==> config.mk <==
export PLATFORM = asap7
export DESIGN_NAME = regs_writer_flat
export DESIGN_NICKNAME = d
export VERILOG_FILES = /design/src/rtl/regs_writer_if.sv /design/src/rtl/regs_writer.sv /design/src/flat_wrapper.sv
export SDC_FILE = /design/constraint.sdc
export NUM_CORES = 1
export LEC_CHECK = 0
export BUFFER_PORTS_ARGS = -buffer_cell BUFx2_ASAP7_75t_R
export CAP_MARGIN = 20
export CORE_MARGIN = 2
export CORE_UTILIZATION = 50
export CORNER = WC
export DETAILED_ROUTE_END_ITERATION = 8
export HOLD_SLACK_MARGIN = 10.0
export PLACE_DENSITY = 0.71
export RECOVER_POWER = 50
export SLEW_MARGIN = 15
export SYNTH_ARGS = -nofsm -noshare
export SYNTH_HDL_FRONTEND = slang
export SYNTH_SLANG_ARGS = --single-unit
==> constraint.sdc <==
# times in ps, capacitances in fF
create_clock -name iCLK -period 1970 [get_ports iCLK]
set_input_delay 0 -clock iCLK [delete_from_list [all_inputs] [get_ports iCLK]]
set_output_delay 0 -clock iCLK [all_outputs]
set_load 1 [all_outputs]
==> src/rtl/regs_writer_if.sv <==
// Write-command channel into the register writer: valid/ready handshake
// carrying {op, select, data}.
interface regs_writer_if #(
  parameter int WIDTH = 8,
  parameter int NREGS = 4
);
  localparam int SELW = $clog2(NREGS);

  logic             iWVALID;
  logic             oWREADY;
  logic [1:0]       iWOP;
  logic [SELW-1:0]  iWSELECT;
  logic [WIDTH-1:0] iWDATA;

  modport master (output iWVALID, iWOP, iWSELECT, iWDATA, input oWREADY);
  modport slave  (input iWVALID, iWOP, iWSELECT, iWDATA, output oWREADY);
endinterface

==> src/rtl/regs_writer.sv <==
// Register bank writer: queues LOAD/ADD/CLR/NOP commands in a small FIFO and
// applies them to an NREGS x WIDTH bank; CLR walks the bank one register per edge.
module regs_writer #(
  parameter int WIDTH = 8,
  parameter int NREGS = 4,
  parameter int DEPTH = 2
) (
  input  logic             iCLK,
  input  logic             iRST,
  regs_writer_if.slave     w,
  output logic [WIDTH-1:0] oREGS [0:NREGS-1],
  output logic             oBUSY,
  output logic             oDONE
);
  localparam int SELW = $clog2(NREGS);
  localparam int PTRW = $clog2(DEPTH);
  localparam int CNTW = $clog2(DEPTH + 1);

  typedef enum logic [1:0] {OP_LOAD, OP_ADD, OP_CLR, OP_NOP} op_e;
  typedef enum logic {S_IDLE, S_CLEAR} state_e;

  typedef struct packed {
    op_e              op;
    logic [SELW-1:0]  sel;
    logic [WIDTH-1:0] data;
  } cmd_t;

  // ---------------------------------------------------------------- FIFO
  cmd_t            fifo_q [DEPTH];
  logic [PTRW-1:0] wr_ptr_q, wr_ptr_d;
  logic [PTRW-1:0] rd_ptr_q, rd_ptr_d;
  logic [CNTW-1:0] count_q, count_d;
  logic            push, pop;
  cmd_t            head;

  assign w.oWREADY = (count_q != CNTW'(DEPTH));
  assign push      = w.iWVALID && w.oWREADY;
  assign head      = fifo_q[rd_ptr_q];

  // Pointers wrap naturally because DEPTH is a power of two.
  always_comb begin
    wr_ptr_d = wr_ptr_q;
    rd_ptr_d = rd_ptr_q;
    count_d  = count_q;
    if (push) wr_ptr_d = wr_ptr_q + PTRW'(1);
    if (pop)  rd_ptr_d = rd_ptr_q + PTRW'(1);
    case ({push, pop})
      2'b10:   count_d = count_q + CNTW'(1);
      2'b01:   count_d = count_q - CNTW'(1);
      default: count_d = count_q;
    endcase
  end

  always_ff @(posedge iCLK or posedge iRST) begin
    if (iRST) begin
      wr_ptr_q <= '0;
      rd_ptr_q <= '0;
      count_q  <= '0;
    end else begin
      wr_ptr_q <= wr_ptr_d;
      rd_ptr_q <= rd_ptr_d;
      count_q  <= count_d;
    end
  end

  // Payload storage needs no reset; occupancy is tracked by count_q.
  always_ff @(posedge iCLK) begin
    if (push) fifo_q[wr_ptr_q] <= cmd_t'{op: op_e'(w.iWOP), sel: w.iWSELECT, data: w.iWDATA};
  end

  // ------------------------------------------------------ sequencer/bank
  state_e                      state_q, state_d;
  logic [SELW-1:0]             clr_cnt_q, clr_cnt_d;
  logic [NREGS-1:0][WIDTH-1:0] regs_q, regs_d;
  logic                        done_q, done_d;

  always_comb begin
    state_d   = state_q;
    clr_cnt_d = clr_cnt_q;
    regs_d    = regs_q;
    done_d    = 1'b0;
    pop       = 1'b0;
    case (state_q)
      S_IDLE: begin
        if (count_q != '0) begin
          pop = 1'b1;
          case (head.op)
            OP_LOAD: begin
              regs_d[head.sel] = head.data;
              done_d           = 1'b1;
            end
            OP_ADD: begin
              regs_d[head.sel] = regs_q[head.sel] + head.data;
              done_d           = 1'b1;
            end
            OP_CLR: begin
              regs_d[0] = '0;
              clr_cnt_d = SELW'(1);
              state_d   = S_CLEAR;
            end
            default: done_d = 1'b1;
          endcase
        end
      end
      S_CLEAR: begin
        regs_d[clr_cnt_q] = '0;
        clr_cnt_d         = clr_cnt_q + SELW'(1);
        // CLR completes only once the last register has been zeroed.
        if (clr_cnt_q == SELW'(NREGS - 1)) begin
          clr_cnt_d = '0;
          state_d   = S_IDLE;
          done_d    = 1'b1;
        end
      end
      default: state_d = S_IDLE;
    endcase
  end

  always_ff @(posedge iCLK or posedge iRST) begin
    if (iRST) begin
      state_q   <= S_IDLE;
      clr_cnt_q <= '0;
      regs_q    <= '0;
      done_q    <= 1'b0;
    end else begin
      state_q   <= state_d;
      clr_cnt_q <= clr_cnt_d;
      regs_q    <= regs_d;
      done_q    <= done_d;
    end
  end

  for (genvar g = 0; g < NREGS; g++) begin : g_out
    assign oREGS[g] = regs_q[g];
  end

  assign oBUSY = (count_q != '0) || (state_q != S_IDLE);
  assign oDONE = done_q;
endmodule

==> src/flat_wrapper.sv <==
// flat-port wrapper written by rule: the top's interface ports become plain ports
module regs_writer_flat 
#(
  parameter int WIDTH = 8,
  parameter int NREGS = 4,
  parameter int DEPTH = 2
)
  (iCLK, iRST, oREGS, oBUSY, oDONE, w_iWVALID, w_iWOP, w_iWSELECT, w_iWDATA, w_oWREADY);
  regs_writer_if #(.WIDTH(WIDTH), .NREGS(NREGS)) w_i ();
  input  logic iCLK;
  input  logic iRST;
  output logic [WIDTH-1:0] oREGS[0:NREGS-1];
  output logic oBUSY;
  output logic oDONE;
  input wire logic [$bits(w_i.iWVALID)-1:0] w_iWVALID;
  input wire logic [$bits(w_i.iWOP)-1:0] w_iWOP;
  input wire logic [$bits(w_i.iWSELECT)-1:0] w_iWSELECT;
  input wire logic [$bits(w_i.iWDATA)-1:0] w_iWDATA;
  output wire logic [$bits(w_i.oWREADY)-1:0] w_oWREADY;
  assign w_i.iWVALID = w_iWVALID;
  assign w_i.iWOP = w_iWOP;
  assign w_i.iWSELECT = w_iWSELECT;
  assign w_i.iWDATA = w_iWDATA;
  assign w_oWREADY = w_i.oWREADY;
  regs_writer #(.WIDTH(WIDTH), .NREGS(NREGS), .DEPTH(DEPTH)) u_core (.iCLK(iCLK), .iRST(iRST), .w(w_i), .oREGS(oREGS), .oBUSY(oBUSY), .oDONE(oDONE));
endmodule
==> metrics.md <==
| Metric | Value |
|---|---|
| M4 wire length | `159 um` |
| Final min period | `921 ps` |
| Most frequent cells after synthesis | `59 x INVx1, 41 x NAND2x1, 40 x DFFASRHQNx1` |
| Crit end category | `register` |
| Post-synthesis cell type count | `41` |
| Max Cap Viol | `0` |
| Post-CTS Setup Bufs | `0` |
| Crit path cell chain | `BUFx2 -> INVx3 -> AOI21x1 -> AO211x2 -> AOI21x1 -> FAx1 -> INVx1 -> AO211x2 -> AO222x2 -> NAND2x1 -> XNOR2x2 -> OR2x2 -> AO32x1` |
| Initial Util | `52.1%` |
| GRT Residual Overflow | `0` |
| Slew Limit Fails | `0` |
| Vias in the first global route | `4608` |
| Hold-fix buffers, CTS | `55` |
| Critical path class | `reg -> reg` |
| DR vias | `4858` |
| Routed length per instance | `2.07 um` |
| Max_slew headroom | `29.3%` |
| Cells after synthesis | `466` |
| Total Neg Setup Slack | `0 ps` |
| Routability cong. | `0.573` |
| Hold Crit Class | `in -> reg` |
| Ys Warns | `1` |
| Mean Syn Cell Area | `0.134 um2` |
| GRT Resource Usage Total | `7.67%` |
| Share of cells above drive strength 1 | `40.7%` |
| Final Cell Area | `73.9 um2` |
| Largest net degree at the start of global routing | `29` |
| Worst stage delay on the critical path | `162 ps` |
| Final setup violation count | `0` |
| Setup crit start kind | `register` |
| WL M3 | `706 um` |
| Worst EP arrival | `1005 ps` |
| Post-CTS Resized | `0` |
| Row count | `40` |
| Layout Nets | `616` |
| Via-to-Cell Ratio | `7.09` |
| DRT antenna net count | `0` |
| Fin. Hold Viols | `0` |
| Worst Skew | `6.00 ps` |
| Root Buffer | `BUFx4` |
| Core area | `120 um2` |
| Worst slew pin tran | `226 ps` |
| Status | `complete, no violations` |
| Max Buffers Root-to-Sink | `2` |
| IO Port Bufs | `49` |
| Clock sink count | `64` |
| Sequential share of the synthesized area | `35.5%` |
| M2 Routed Length | `492 um` |
| Layout overhead on the synthesized area | `18.6%` |
| CTS buffer count | `9` |
| DRC viols | `0` |
| Global-route wire length before repair | `2300 um` |
| Clock transition at path regs | `31 ps` |
| Async SR Flop Fraction | `62.5%` |
| DP Area | `67.9 um2` |
| Num ports | `50` |
| Number of synthesized register bits | `64` |
| Fmax achieved | `1090 MHz` |
| Fin crit share | `46.7%` |
| Dpl hpwl | `1090 um` |
| Die W | `15.2 um` |
| H-tree levels | `3` |
| N_diodes | `0` |
| Initial DRT Pass Iterations | `6` |
| Detailed Route WL | `1420 um` |
| Unrepaired setup endpoints after global routing | `false` |
| Cell taking the most area after synthesis | `DFFASRHQNx1` |
| Critical-path maximum fanout | `21` |
| Die ar. | `230 um2` |
| Number of DRC markers in iteration 0 | `105` |
| Die Y-Extent | `15.2 um` |
| Area contributors post-synth | `DFFASRHQNx1 24%, DFFHQNx1 11%, OA21x2 6.2%, NAND2x1 5.8%, AO21x1 4.2%` |
| Slowest-stage cell, CP | `DFFASRHQNx1` |
| Top-count cell post-synth | `INVx1` |
| Req. time, crit path | `2054 ps` |
| Top cell type's share of synthesized area | `24.3%` |
| Dominant synthesized flop cell | `DFFASRHQNx1` |
| CTS tree | `built` |
| Synthesized area | `62.3 um2` |
| Clk Latency, worst-skew pair | `91 ps` |
## worst paths after layout
path | start | to | slack [ps] | cells past startpoint
min reg2reg | u_core.oREGS[15]$_DFFE_PP0P_ | u_core.oREGS[15]$_DFFE_PP0P_ | 90 | 1
min | w_iWOP[1] | u_core.fifo_q[0][11]$_DFFE_PP_ | 25 | 5
min in group asynchronous | iRST | u_core.clr_cnt_q[0]$_DFFE_PP0P_ | 35 | 6
max reg2reg | u_core.rd_ptr_q$_DFFE_PP0P_ | u_core.oREGS[6]$_DFFE_PP0P_ | 1049 | 13
max in group asynchronous | iRST | u_core.oREGS[12]$_DFFE_PP0P_ | 1852 | 6
max | u_core.rd_ptr_q$_DFFE_PP0P_ | u_core.oREGS[6]$_DFFE_PP0P_ | 1049 | 13
## registers in the layout (all words and copies together), names as in the netlist
| name | count |
|---|---|
| u_core.wr_ptr_q | 1 |
| u_core.rd_ptr_q | 1 |
| u_core.clr_cnt_q | 2 |
| u_core.state_q | 1 |
| u_core.oREGS | 32 |
| u_core.fifo_q | 24 |
| u_core.count_q | 2 |
| u_core.oDONE | 1 |
## area by class of cell
cell class | instances | area [um2]
Inverter | 60 | 2.65
Clock buffer | 16 | 1.66
Tie cell | 40 | 1.75
Fill cell | 651 | 45.6
Timing Repair Buffer | 110 | 8.16
Tap cell | 80 | 2.33
Multi-Input combinational cell | 315 | 35.2
Sequential cell | 64 | 22.2
## cell families after synthesis
kind of cell / synth area share (%)
DFF: 35.5
buffers and inverters: 7.93
xor gates and xnor gates: 3.37
other: 0.0702
and+or+nand+nor: 18.5
adders and majority gates: 0.748
AOI/OAI and AO/OA: 33.8
## metal layers
metal | share of wire [%] | vias to the layer above | global-route usage, %
M1 | - | 1847 | -
M2 | 35 | 2631 | 16.4
M3 | 50 | 332 | 15.6
M4 | 11 | 48 | 2.56
M5 | 4.0 | 0 | 2.76
M6 | 0 | 0 | 0
M7 | 0 | - | 0
## placed cells by master, fill, tap and decap left out, types with 2 or more instances in the layout
| cell type | count |
|---|---|
| AND2x2 | 25 |
| NOR2x1 | 11 |
| AND3x1 | 19 |
| BUFx2 | 113 |
| NAND2x1 | 41 |
| OA22x2 | 3 |
| XNOR2x2 | 11 |
| DFFHQNx1 | 24 |
| OA21x2 | 38 |
| TIEHIx1 | 40 |
| AOI21x1 | 11 |
| OAI21x1 | 18 |
| BUFx6f | 2 |
| OA211x2 | 18 |
| OR2x2 | 8 |
| AOI211x1 | 9 |
| DFFASRHQNx1 | 40 |
| AO221x1 | 3 |
| MAJx2 | 2 |
| OR3x1 | 16 |
| AOI221x1 | 4 |
| BUFx4 | 9 |
| NAND3x1 | 2 |
| AO32x1 | 8 |
| OR4x1 | 2 |
| AO21x1 | 30 |
| INVx1 | 59 |
| AO211x2 | 8 |
| OAI22x1 | 18 |
## worst max-delay path, delay by kind of cell (launching register included)
family                   cells  cell delay [ps]
AO/OA/AOI/OAI                6              384
buffers and inverters        3              200
flip-flops                   1              162
AND/OR/NAND/NOR              2               63
XOR/XNOR                     1               59
adder cells (fa/ha/maj)      1               38
## through the flow
step / util, % / worst slack, ps / hold slack, ps / cells
3_5_place_dp: 56.8 / 1065 / 30.1 / 611
6_report: 61.8 / 1049 / 25.2 / 685
3_3_place_gp: 56.8 / 1084 / 30.6 / 611
5_1_grt: 61.8 / 1017 / 18.8 / 685
2_1_floorplan: - / 1302 / 9.22 / 505
4_1_cts: 61.5 / 1056 / 10.0 / 682
Power is not shown: default switching activity piles up to over one toggle a cycle in this logic, so the estimate is an artifact.
